## config.mk

```make
export PLATFORM = ihp-sg13g2
export DESIGN_NAME = id_ex_hazard_stage
export DESIGN_NICKNAME = d
export VERILOG_FILES = /design/src/rtl/pipeline_pkg.sv /design/src/rtl/load_use_detector.sv /design/src/rtl/id_ex_hazard_stage.sv
export SDC_FILE = /design/constraint.sdc
export NUM_CORES = 1
export LEC_CHECK = 0
export ABC_AREA = 1
export BUFFER_PORTS_ARGS = -buffer_cell sg13g2_buf_4
export CELL_PAD_IN_SITES_DETAIL_PLACEMENT = 1
export CELL_PAD_IN_SITES_GLOBAL_PLACEMENT = 1
export CORE_UTILIZATION = 39
export CTS_CLUSTER_SIZE = 5
export DETAILED_ROUTE_END_ITERATION = 10
export PLACE_DENSITY_LB_ADDON = 0.3
export SKIP_CTS_REPAIR_TIMING = 1
export SLEW_MARGIN = 0
export SYNTH_ARGS = -nofsm -noshare
export SYNTH_HDL_FRONTEND = slang
export SYNTH_SLANG_ARGS = --single-unit
```

## constraint.sdc

```tcl
create_clock -name i_clock -period 1.52 [get_ports i_clock]
set_clock_uncertainty 0.2 [all_clocks]
set_input_delay 0.076 -clock i_clock [delete_from_list [all_inputs] [get_ports i_clock]]
set_output_delay 0.076 -clock i_clock [all_outputs]
set_load 0.01 [all_outputs]
```

## src/rtl/pipeline_pkg.sv

```systemverilog
// pipeline_pkg
// Shared definitions for the ID/EX stage and its load-use hazard detector:
// hazard FSM state encoding, control-bundle width, stall-counter width and
// the default parameter values used by both modules.
package pipeline_pkg;

    typedef enum logic [0:0] {
        RUN    = 1'b0,
        BUBBLE = 1'b1
    } hz_state_e;

    localparam int DEF_NB_DATA      = 32;
    localparam int DEF_NB_ADDR      = 5;
    localparam int DEF_NB_ALUOP     = 3;
    localparam int DEF_STALL_CYCLES = 1;

    // mem_read, mem_write, reg_write, mem_to_reg, alu_src, reg_dst
    localparam int CTRL_FLAG_W = 6;
    // Full control bundle: the six flags plus the ALU op
    localparam int CTRL_W      = CTRL_FLAG_W + DEF_NB_ALUOP;

    localparam int CNT_W = 3;

endpackage

```

## src/rtl/load_use_detector.sv

```systemverilog
// load_use_detector
// Detects a load in EX whose destination (rt) feeds the instruction in ID and
// holds o_stall high for STALL_CYCLES consecutive cycles.
//
// Ports:
//   i_clock, i_reset      clock, synchronous active-high reset
//   i_enable, i_flush     pipeline enable, branch/jump squash
//   i_valid, i_rs, i_rt   ID instruction validity and source registers
//   i_ex_valid,
//   i_ex_mem_read, i_ex_rt  instruction currently registered in EX
//   o_stall               freeze PC and IF/ID, bubble into EX
//
// state  | meaning
// -------+---------------------------------------------------------------
// RUN    | no stall in progress; hazard detection armed
// BUBBLE | extra stall cycles after detection, count tracks cycles done
module load_use_detector
    import pipeline_pkg::*;
#(
    parameter int NB_ADDR      = DEF_NB_ADDR,
    parameter int STALL_CYCLES = DEF_STALL_CYCLES
) (
    input  logic               i_clock,
    input  logic               i_reset,
    input  logic               i_enable,
    input  logic               i_flush,
    input  logic               i_valid,
    input  logic [NB_ADDR-1:0] i_rs,
    input  logic [NB_ADDR-1:0] i_rt,
    input  logic               i_ex_valid,
    input  logic               i_ex_mem_read,
    input  logic [NB_ADDR-1:0] i_ex_rt,
    output logic               o_stall
);

    localparam bit                MULTI_CYCLE = (STALL_CYCLES > 1);
    localparam logic [CNT_W-1:0]  LAST_COUNT  = CNT_W'(STALL_CYCLES - 1);

    hz_state_e        state, state_next;
    logic [CNT_W-1:0] count, count_next;
    logic             hazard;

    // Register 0 is deliberately not special-cased.
    assign hazard = (state == RUN) && i_valid && i_ex_valid && i_ex_mem_read &&
                    ((i_ex_rt == i_rs) || (i_ex_rt == i_rt));

    always_ff @(posedge i_clock) begin
        if (i_reset) begin
            state <= RUN;
            count <= '0;
        end else begin
            state <= state_next;
            count <= count_next;
        end
    end

    always_comb begin
        state_next = state;
        count_next = count;
        if (i_flush) begin
            state_next = RUN;
            count_next = '0;
        end else if (i_enable) begin
            case (state)
                RUN: begin
                    // Detection cycle is stall #1; BUBBLE covers the rest.
                    if (hazard && MULTI_CYCLE) begin
                        state_next = BUBBLE;
                        count_next = CNT_W'(1);
                    end
                end
                BUBBLE: begin
                    if (count == LAST_COUNT) begin
                        state_next = RUN;
                        count_next = '0;
                    end else begin
                        count_next = count + 1'b1;
                    end
                end
                default: begin
                    state_next = RUN;
                    count_next = '0;
                end
            endcase
        end
    end

    // Reset and flush win over any stall in the same cycle; a disabled
    // pipeline never reports a stall.
    always_comb begin
        o_stall = 1'b0;
        if (!i_reset && !i_flush && i_enable) begin
            o_stall = hazard || (state == BUBBLE);
        end
    end

endmodule

```

## src/rtl/id_ex_hazard_stage.sv

```systemverilog
// id_ex_hazard_stage
// ID/EX pipeline register with load-use stall/bubble insertion and optional
// write-back bypass of the register-bank read data.
//
// Build option: ID_EX_WB_BYPASS_EN -- when defined, the WB write port is
// registered each enabled cycle and forwarded over i_data_a/i_data_b on a
// matching rs/rt, covering a bank write that lands on the same edge as the
// bank's registered read. Undefined: i_wb_* are ignored.
//
// Ports:
//   i_clock, i_reset        clock, synchronous active-high reset
//   i_enable, i_flush       debug-unit enable, branch/jump squash
//   i_valid                 ID holds a real instruction
//   i_data_a/b, i_imm       bank read data, sign-extended immediate
//   i_rs/rt/rd              decoded register fields
//   i_mem_read..i_alu_op    decoded controls
//   i_wb_*                  write-back port (same as driven to the bank)
//   o_stall                 freeze PC and IF/ID
//   o_valid, o_*            registered EX copies of the above
module id_ex_hazard_stage
    import pipeline_pkg::*;
#(
    parameter int NB_DATA      = DEF_NB_DATA,
    parameter int NB_ADDR      = DEF_NB_ADDR,
    parameter int NB_ALUOP     = DEF_NB_ALUOP,
    parameter int STALL_CYCLES = DEF_STALL_CYCLES
) (
    input  logic                i_clock,
    input  logic                i_reset,
    input  logic                i_enable,
    input  logic                i_flush,
    input  logic                i_valid,
    input  logic [NB_DATA-1:0]  i_data_a,
    input  logic [NB_DATA-1:0]  i_data_b,
    input  logic [NB_ADDR-1:0]  i_rs,
    input  logic [NB_ADDR-1:0]  i_rt,
    input  logic [NB_ADDR-1:0]  i_rd,
    input  logic [NB_DATA-1:0]  i_imm,
    input  logic                i_mem_read,
    input  logic                i_mem_write,
    input  logic                i_reg_write,
    input  logic                i_mem_to_reg,
    input  logic                i_alu_src,
    input  logic                i_reg_dst,
    input  logic [NB_ALUOP-1:0] i_alu_op,
    input  logic                i_wb_reg_write,
    input  logic [NB_ADDR-1:0]  i_wb_write_reg,
    input  logic [NB_DATA-1:0]  i_wb_write_data,
    output logic                o_stall,
    output logic                o_valid,
    output logic [NB_DATA-1:0]  o_data_a,
    output logic [NB_DATA-1:0]  o_data_b,
    output logic [NB_ADDR-1:0]  o_rs,
    output logic [NB_ADDR-1:0]  o_rt,
    output logic [NB_ADDR-1:0]  o_rd,
    output logic [NB_DATA-1:0]  o_imm,
    output logic                o_mem_read,
    output logic                o_mem_write,
    output logic                o_reg_write,
    output logic                o_mem_to_reg,
    output logic                o_alu_src,
    output logic                o_reg_dst,
    output logic [NB_ALUOP-1:0] o_alu_op
);

    localparam int NB_CTRL = CTRL_FLAG_W + NB_ALUOP;

    logic               stall;
    logic [NB_CTRL-1:0] ctrl_in, ctrl_q;
    logic [NB_DATA-1:0] data_a_sel, data_b_sel;

    assign ctrl_in = {i_mem_read, i_mem_write, i_reg_write, i_mem_to_reg,
                      i_alu_src, i_reg_dst, i_alu_op};
    assign {o_mem_read, o_mem_write, o_reg_write, o_mem_to_reg,
            o_alu_src, o_reg_dst, o_alu_op} = ctrl_q;
    assign o_stall = stall;

    load_use_detector #(
        .NB_ADDR      (NB_ADDR),
        .STALL_CYCLES (STALL_CYCLES)
    ) u_load_use_detector (
        .i_clock       (i_clock),
        .i_reset       (i_reset),
        .i_enable      (i_enable),
        .i_flush       (i_flush),
        .i_valid       (i_valid),
        .i_rs          (i_rs),
        .i_rt          (i_rt),
        .i_ex_valid    (o_valid),
        .i_ex_mem_read (o_mem_read),
        .i_ex_rt       (o_rt),
        .o_stall       (stall)
    );

`ifdef ID_EX_WB_BYPASS_EN
    logic               wb_q_reg_write;
    logic [NB_ADDR-1:0] wb_q_write_reg;
    logic [NB_DATA-1:0] wb_q_write_data;

    always_ff @(posedge i_clock) begin
        if (i_reset) begin
            wb_q_reg_write  <= 1'b0;
            wb_q_write_reg  <= '0;
            wb_q_write_data <= '0;
        end else if (i_enable) begin
            wb_q_reg_write  <= i_wb_reg_write;
            wb_q_write_reg  <= i_wb_write_reg;
            wb_q_write_data <= i_wb_write_data;
        end
    end

    assign data_a_sel = (wb_q_reg_write && (wb_q_write_reg == i_rs)) ? wb_q_write_data : i_data_a;
    assign data_b_sel = (wb_q_reg_write && (wb_q_write_reg == i_rt)) ? wb_q_write_data : i_data_b;
`else
    logic unused_wb;
    assign unused_wb  = ^{i_wb_reg_write, i_wb_write_reg, i_wb_write_data};
    assign data_a_sel = i_data_a;
    assign data_b_sel = i_data_b;
`endif

    // Bubbles clear only validity and controls; data/address fields hold.
    always_ff @(posedge i_clock) begin
        if (i_reset) begin
            o_valid  <= 1'b0;
            ctrl_q   <= '0;
            o_data_a <= '0;
            o_data_b <= '0;
            o_rs     <= '0;
            o_rt     <= '0;
            o_rd     <= '0;
            o_imm    <= '0;
        end else if (i_flush) begin
            o_valid <= 1'b0;
            ctrl_q  <= '0;
        end else if (i_enable) begin
            if (stall) begin
                o_valid <= 1'b0;
                ctrl_q  <= '0;
            end else begin
                o_valid  <= i_valid;
                ctrl_q   <= ctrl_in;
                o_data_a <= data_a_sel;
                o_data_b <= data_b_sel;
                o_rs     <= i_rs;
                o_rt     <= i_rt;
                o_rd     <= i_rd;
                o_imm    <= i_imm;
            end
        end
    end

endmodule
```

==> results of run 1 <==
cell type report:
class	count	share of cell area
repair buffers	494	0.334
flip-flops and latches	125	0.286
multi-input cells	528	0.237
clock buffers	49	0.0701
tie cells	125	0.0423
inverters	119	0.0309
clock inverters	3	0.000761
per-stage QoR:
stage,util,hold slack (ps),worst slack (ps)
after global routing,0.671,3.13,-377
after detailed placement,0.542,100,-67.1
after global placement,0.542,87.5,-34.6
after CTS,0.590,-288,-393
after floorplan,-,0.903,120
final,0.671,-2.78,-206
synthesized netlist by cell type (all sizes together):
library cell and instances:
a21oi 13, and3 1, buf 53, dfrbpq 125, inv 119, nand2 150, nand2b 119, nand3 112
nor2 10, nor2b 112, nor3 2, nor4 1, tiehi 1, xnor2 3, xor2 5
sequential cells by signal, summed over array words and instances (netlist names):
name,cells
o_valid,1
ctrl_q,9
o_data_a,32
u_load_use_detector.count,3
o_rt,5
o_rd,5
o_data_b,32
o_imm,32
u_load_use_detector.state,1
o_rs,5
worst paths after layout:
check,from,endpoint,slack (ps),depth (start not counted)
worst max register to register,o_rt[2],o_data_b[9],-210,16
worst min-delay path,i_flush,o_imm[13],-3,6
worst min register to register,ctrl_q[2],ctrl_q[2],110,2
worst max-delay path,o_rt[2],o_data_b[9],-210,16
report_power, final:
part	switching (W)	total, W	internal (W)
Clock	0.00128	0.00440	0.00312
Combinational	0.000522	0.00139	0.000871
Sequential	0.0000734	0.00476	0.00469
Total	0.00188	0.0106	0.00868
logic make-up after synthesis:
| logic type | synth area share |
|---|---|
| other | 0.000572 |
| buffers and inverters | 0.120 |
| and+or+nand+nor | 0.378 |
| xor gates and xnor gates | 0.00915 |
| DFF | 0.483 |
| AOI/OAI and AO/OA | 0.00930 |
placed cells by master (no fill, tap or decap):
cell and instances:
nor2_2 2, xor2_1 5, inv_1 120, dlygate4sd3_1 126, xnor2_1 3, nand2_2 8, and3_1 1, inv_8 1
nor3_1 2, nor2b_1 108, buf_2 10, tiehi 125, buf_16 21, nor4_1 1, inv_2 1, dfrbpq_2 4
nor2b_2 4, nor2_1 8, buf_1 74, nand2b_1 31, buf_8 55, buf_4 257, dfrbpq_1 121, nand2b_2 88
nand3_1 112, nand2_1 142, a21oi_1 13
worst max-delay path, cell delays in order (launching register included):
cell	delay [ps]
dfrbpq_2	190
buf_1	80
xor2_1	110
nor2_1	90
nand2_1	80
nand2_2	50
nand2_2	50
nand2_2	40
nand2_2	60
buf_8	90
buf_1	80
buf_2	100
buf_16	90
buf_2	100
nand3_1	60
nand2_1	70
nor2b_1	70
routing by layer:
metal / track usage / up-vias
Metal1: - / 3705
Metal2: 0.227 / 3257
Metal3: 0.136 / 104
Metal4: 0.00133 / 2
Metal5: 0 / -
==> results by group, run 1 <==
Floorplan
  • Die ar.: 46400 µm²
  • Core area: 32000 µm²
  • FP Rows: 47
  • Num tapcells: 0
  • Die X: 215 µm
  • Starting Density: 0.397
  • Die Y: 215 µm
  • Num ports: 285

Drt
  • Vias: 7068
  • Final WL: 38500 µm
  • DRT Pass-1 Iters: 4
  • Post-DRT Antenna Nets: 0
  • Top Metal Used: Metal5
  • Wire length per cell: 26.7 µm
  • Metal3 wire length: 15000 µm
  • Metal2 WL: 22600 µm
  • Metal4 WL: 883 µm
  • Number of remaining DRC errors: 0
  • Routed vias/inst: 4.90
  • DRT iter0 DRCs: 301

Finish
  • P&R area growth vs syn: 69.1%
  • Flip-flop and latch area: 6130 µm²
  • Area of the multi-input gates: 5080 µm²
  • Final instance area: 21500 µm²
  • Final #Nets: 1605
  • Fill cell count: 2071
  • Non-filler cells, final: 1443
  • Share of cells above drive strength 1: 0.313
  • Diode count: 0

Clocking
  • Reg clk slew, reported paths: 20 ps
  • Cts bufs inserted: 49
  • Skew-Pair Late Insertion Delay: 370 ps
  • Clock root buffer: buf_8
  • H-tree levels: 5
  • CTS max path bufs: 3
  • CTS tree: built
  • Clk sink count: 125

Placed design
  • DP Area: 17300 µm²
  • Dpl hpwl: 24900 µm
  • PortBufs: 246
  • Cell count after placement: 1243
  • Gp weighted congestion: 0.559

Worst setup path
  • Worst Setup End Kind: flop
  • WP data arrival: 1760 ps
  • CP Max Fanout: 7
  • Critical path type: reg -> reg
  • CP Launch Type: flop
  • Data required, critical path: 1560 ps

STA
  • RSZ-0062 raised after global routing: true
  • Setup TNS: -15000 ps
  • Final hold vios: 2
  • Max Fclk: 579 MHz
  • Final Critical Period: 1730 ps
  • Final setup fails: 112
  • Worst setup margin: -206 ps
  • Max Slew Vio Count: 0
  • Tcrit/Tclk final: 1.14
  • Final hold slack: -2.78 ps
  • Slew headroom: 0.919
  • Slew of the pin with the lowest slew margin: 203 ps
  • Max-fanout violation count: 1

Yosys
  • Mean area per synthesized cell: 15.4 µm²
  • YS warnings: 1
  • Cell taking the most area after synthesis: dfrbpq_1
  • Register area share after synthesis: 0.483
  • Post-Syn Instances: 826
  • Largest cells by area after synthesis: dfrbpq_1 48%, nand2b_2 10%, nand2_1 8.5%
  • Synth unique cells: 21
  • Syn Std Cell Area: 12700 µm²
  • Synth top area share: 0.483
  • Synthesized flop and latch total: 125

Flow run
  • Max Cap Viol: 0

GRT
  • Vias in the first global route: 6737
  • Total GRT Usage: 0.0887
  • Global-route wire length before repair: 46600 µm
  • Initial antenna violation count: 0
  • Grt total ovfl: 0
  • Largest net degree at the start of global routing: 17

Power and ir drop
  • Leakage: 717 nW
  • Worst VDD drop: 11.1 mV
  • Total power: 0.0106 W
  • Power per cell area: 492 nW/µm²

Outcome
  • Violated checks: hold timing, fanout limit, setup timing
  • Status: finished with violations

Hold path
  • HP Class: in -> reg
(Power assumes the default switching activity.)
==> inputs of run 2 (changes only) <==
CAP_MARGIN = 10   (was not set)
clock period = 1.95 ns   (was 1.52 ns; I/O delays follow)
==> run 2 against run 1 <==
Net effect: the flow finishes with violations (fanout limit); cell count decreased by 1.5%; first-iteration DRC count increased by 6.0%; sequential power decreased by 22%; worst hold slack improved by 110 ps; via count decreased by 0.48%; combinational power decreased by 24%; cell area decreased by 2.9%; wire length decreased by 4.5%; worst setup slack improved by 310 ps; register-to-register slack improved by 310 ps; core utilization decreased by 2.0 points; critical path type is now in -> reg; highest routed layer unchanged.
==> results by group, run 2 (synthesized netlist as in run 1, its figures left out) <==
Outcome
  • Status: finished with violations
  • Violated checks: fanout limit

STA
  • Max Fclk: 542 MHz
  • Tcrit/Tclk final: 0.946
  • Max Slew Vio Count: 0
  • Max-fanout violation count: 1
  • Setup TNS: 0 ps
  • Slew of the pin with the lowest slew margin: 253 ps
  • Final Critical Period: 1840 ps
  • Final hold slack: 109 ps
  • Final hold vios: 0
  • Slew headroom: 0.899
  • Final setup fails: 0

Flow run
  • Max Cap Viol: 0

Worst setup path
  • Critical path type: in -> reg
  • CP Max Fanout: 8
  • CP Launch Type: input port
  • Worst Setup End Kind: flop
  • Worst Reg-to-Reg Cells: 14
  • WP data arrival: 1890 ps
  • Data required, critical path: 2000 ps

Drt
  • Routed vias/inst: 4.95
  • DRT iter0 DRCs: 319
  • DRT Pass-1 Iters: 4
  • Vias: 7034
  • Number of remaining DRC errors: 0
  • Wire length per cell: 25.9 µm
  • Post-DRT Antenna Nets: 0
  • Final WL: 36800 µm

Clocking
  • Cts bufs inserted: 49
  • Clock root buffer: buf_8
  • Clk sink count: 125
  • Reg clk slew, reported paths: 20 ps
  • CTS tree: built
  • CTS max path bufs: 3
  • H-tree levels: 5
  • Skew-Pair Late Insertion Delay: 360 ps

Finish
  • Final #Nets: 1583
  • Diode count: 0
  • P&R area growth vs syn: 64.2%
  • Final core utilization: 0.651
  • Largest registers: o_data_a x32, o_data_b x32, o_imm x32
  • Most common cell after layout, fill and taps aside: buf_4
  • Fill cell count: 2078
  • Most frequent cells in the layout: 248 x buf_4, 148 x nand2_1, 141 x dlygate4sd3_1
  • Non-filler cells, final: 1421
  • Share of cells above drive strength 1: 0.286

GRT
  • Largest net degree at the start of global routing: 17
  • Global-route wire length before repair: 45600 µm
  • Grt total ovfl: 0
  • Vias in the first global route: 6627
  • Initial antenna violation count: 0
  • Total GRT Usage: 0.0865

Power and ir drop
  • Total power: 0.00819 W
  • Power per cell area: 393 nW/µm²
  • Leakage: 744 nW
  • Worst VDD drop: 7.65 mV

Floorplan
  • Die Y: 215 µm
  • Core area: 32000 µm²
  • Die X: 215 µm
  • FP Rows: 47
  • Num tapcells: 0
  • Num ports: 285
  • Die ar.: 46400 µm²
  • Starting Density: 0.397

Placed design
  • Gp weighted congestion: 0.556
  • Dpl hpwl: 24500 µm
  • Cell count after placement: 1227
  • PortBufs: 246

Hold path
  • Depth of the worst hold-timing path: 2
  • HP Class: reg -> reg
run 2: cell types whose count changed in the layout (fill, tap and decap cells not counted), sizes merged:
cell,change
dlygate4sd3,+15
buf,-37
run 2: path summary, 6_finish.rpt:
kind                                 from                            to  slack, ps
max                               i_rs[2]                     ctrl_q[3]        110
min          u_load_use_detector.count[2]  u_load_use_detector.count[2]        110
max reg2reg                       o_rt[4]                     ctrl_q[3]        110
min reg2reg  u_load_use_detector.count[2]  u_load_use_detector.count[2]        110
run 2: final cells by class:
class	count	area, µm²	share of cell area
timing repair buffer	472	6590	0.316
sequential	125	6130	0.294
multi-input combinational	528	5030	0.242
clock buffer	49	1500	0.0722
tie	125	907	0.0435
inverter	119	648	0.0311
clock inverter	3	16.3	0.000784
run 2: through the flow:
stage	area [µm²]	worst slack [ps]
3_3_place_gp	17000	249
4_1_cts	18500	-81.9
5_1_grt	20800	-25.3
2_1_floorplan	13600	550
3_5_place_dp	17000	213
6_report	20800	106
run 2: worst max-delay path, stage by stage:
cell           delay (ps)
dlygate4sd3_1         380
buf_4                 110
inv_1                  40
nand2_1                40
nand2_1                50
nor2_1                 60
nand3_1                90
nand2_1                70
nand2_1                60
nand2_1                50
nand2_2               100
buf_8                 120
buf_2                 120
nand2b_1               60
a21oi_1                60
dlygate4sd3_1         400
run 2: power breakdown:
group          internal [W]  switching [W]  total (W)
combinational      0.000656       0.000395    0.00105
clock               0.00243       0.000993    0.00342
sequential          0.00365      0.0000573    0.00371
total               0.00674        0.00145    0.00819
run 2: per-layer routing:
metal | vias to the layer above | wire [µm] | GRT usage
Metal4 | 4 | 829 | 0.00133
Metal2 | 3257 | 21200 | 0.220
Metal3 | 123 | 14800 | 0.134
Metal1 | 3650 | - | -
Metal5 | - | 13 | 0
==> inputs of run 3 (changes only) <==
ABC_AREA = not set   (was 1)
CORE_UTILIZATION = 37   (was 39)
==> run 3 against run 2 <==
Net effect: the flow still finishes with violations (fanout limit); critical endpoint is now o_stall; largest cell class unchanged; worst setup slack got worse by 76 ps; sequential share of layout area grew 4.2 points; highest routed layer is now Metal4; flip-flop and latch count did not move; worst hold slack worse by 10 ps.
==> results by group, run 3 <==
Drt
  • Metal4 WL: 1210 µm
  • Metal2 WL: 21100 µm
  • DRT iter0 DRCs: 297
  • Final WL: 35800 µm
  • DRT Pass-1 Iters: 4
  • Number of remaining DRC errors: 0
  • Vias: 6009
  • Wire length per cell: 31.3 µm
  • Metal3 wire length: 13500 µm
  • Routed vias/inst: 5.27
  • Post-DRT Antenna Nets: 0

Yosys
  • Synth unique cells: 21
  • Synth top area share: 0.599
  • Main synth FF type: dfrbpq_1
  • Xor-xnor portion of the synthesized cell area: 0.0170
  • Main combinational cell family by area after synthesis: simple AND/OR/NAND/NOR gates
  • Largest cells by area after synthesis: dfrbpq_1 60%, a21oi_1 11%, nand2b_1 11%
  • Cell taking the most area after synthesis: dfrbpq_1
  • Post-synthesis simple-gate area fraction: 0.215
  • Most frequent cell after synthesis: dfrbpq_1
  • Synthesized flop and latch total: 125
  • Register area share after synthesis: 0.599
  • Mean area per synthesized cell: 18.0 µm²
  • Syn Std Cell Area: 10200 µm²
  • YS warnings: 1
  • Post-Syn Instances: 569
  • Top cells by count, synth: 125 x dfrbpq_1, 122 x a21oi_1, 122 x nand2b_1, 112 x nand2_1, 17 x buf_1
  • Post-synthesis mux area share: 0
  • Compound-Gate Fraction of Synth Area: 0.112

Worst setup path
  • Reg-to-reg endpoint: o_imm[11]
  • Data required, critical path: 1650 ps
  • CP Launch Type: input port
  • Worst Setup End Kind: output pin
  • Register-to-register path setup slack: 110 ps
  • Critical path type: in -> out
  • WP data arrival: 1620 ps
  • CP Max Fanout: 7
  • RR Startpoint: o_valid
  • Worst Reg-to-Reg Cells: 8

Flow run
  • Max Cap Viol: 0

Clocking
  • CTS max path bufs: 3
  • Clk sink count: 125
  • H-tree levels: 5
  • Cts bufs inserted: 49
  • Skew-Pair Late Insertion Delay: 360 ps
  • Reg clk slew, reported paths: 20 ps
  • CTS tree: built
  • Clock root buffer: buf_8

STA
  • Tcrit/Tclk final: 0.985
  • Final setup fails: 0
  • Slew of the pin with the lowest slew margin: 232 ps
  • Max Fclk: 521 MHz
  • Final Critical Period: 1920 ps
  • Max-fanout violation count: 1
  • Max Slew Vio Count: 0
  • Final hold vios: 0
  • Slew headroom: 0.907

Hold path
  • Hold EP: o_data_a[3]
  • Depth of the worst hold-timing path: 4
  • HP Class: in -> reg
  • Critical hold path startpoint: i_data_a[3]

Floorplan
  • Die X: 201 µm
  • Starting Density: 0.380
  • Num tapcells: 0
  • Die Y: 201 µm
  • Num ports: 285
  • Core area: 26900 µm²
  • FP Rows: 43
  • Die ar.: 40500 µm²

Placed design
  • PortBufs: 246
  • Dpl hpwl: 20900 µm
  • Cell count after placement: 963
  • Gp weighted congestion: 0.556

GRT
  • Global-route wire length before repair: 39500 µm
  • Vias in the first global route: 5559
  • Total GRT Usage: 0.0874
  • Largest net degree at the start of global routing: 17
  • Initial antenna violation count: 0
  • Grt total ovfl: 0

Power and ir drop
  • Leakage: 609 nW
  • Power per cell area: 433 nW/µm²
  • Worst VDD drop: 6.54 mV
  • Total power: 0.00789 W

Finish
  • P&R area growth vs syn: 78.1%
  • Most frequent cells in the layout: 246 x buf_4, 126 x dlygate4sd3_1, 125 x dfrbpq_1, 125 x tiehi
  • Most common cell after layout, fill and taps aside: buf_4
  • Fill cell count: 1625
  • Diode count: 0
  • Non-filler cells, final: 1141
  • Final #Nets: 1303
  • Largest registers: o_data_a x32, o_data_b x32, o_imm x32
  • Share of cells above drive strength 1: 0.262

Outcome
  • Violated checks: fanout limit
  • Status: finished with violations
[run 3: where the power goes]
part / switching, W / total [W] / internal (W)
clock: 0.00105 / 0.00349 / 0.00243
combinational: 0.000300 / 0.000749 / 0.000449
sequential: 0.0000462 / 0.00365 / 0.00360
[run 3: kinds of logic after synthesis]
logic type,count (synthesis)
AOI/OAI and AO/OA,125
DFF,125
xor gates and xnor gates,12
buffers and inverters,44
other,1
and+or+nand+nor,262
[run 3: through the flow]
step / hold WS [ps] / worst slack (ps) / area, µm² / setup TNS, ps / util
after global placement: 68.6 / 211 / 14600 / 0 / 0.543
after CTS: -322 / 109 / 16100 / 0 / 0.599
after global routing: 67.0 / -54.8 / 18200 / -139 / 0.676
after floorplan: 3.01 / 589 / 11100 / 0 / -
final: 98.2 / 29.8 / 18200 / 0 / 0.676
after detailed placement: 71.8 / 186 / 14600 / 0 / 0.543
[run 3: layout make-up]
class	instances	area, µm²	share of cell area
tie	125	907	0.0499
timing repair buffer	440	6130	0.337
sequential	125	6120	0.337
clock inverter	3	16.3	0.000897
clock buffer	49	1500	0.0827
multi-input combinational	399	3520	0.193
[run 3: how the worst max path moves through the flow]
| stage | to | cells past startpoint | from |
|---|---|---|---|
| 6_report | o_stall | 9 | i_reset |
| 5_1_grt | o_stall | 9 | i_reset |
| 4_1_cts | o_stall | 7 | o_rt[2] |
| 3_5_place_dp | o_data_a[5] | 8 | o_rt[2] |
| 3_3_place_gp | o_data_a[6] | 8 | o_rt[2] |
| 2_1_floorplan | o_rt[0] | 8 | o_valid |
[run 3: critical path: stages]
cell	delay, ps
dlygate4sd3_1	380
buf_4	110
or2_1	190
nor4_2	210
a221oi_1	160
buf_1	150
buf_1	130
nor2b_1	80
buf_4	110
[run 3: routing by layer]
| metal | vias to the layer above | share of wire | track usage |
|---|---|---|---|
| Metal5 | - | 0 | 0 |
| Metal2 | 2881 | 0.59 | 0.221 |
| Metal3 | 139 | 0.38 | 0.136 |
| Metal1 | 2989 | - | - |
| Metal4 | 0 | 0.034 | 0.000885 |
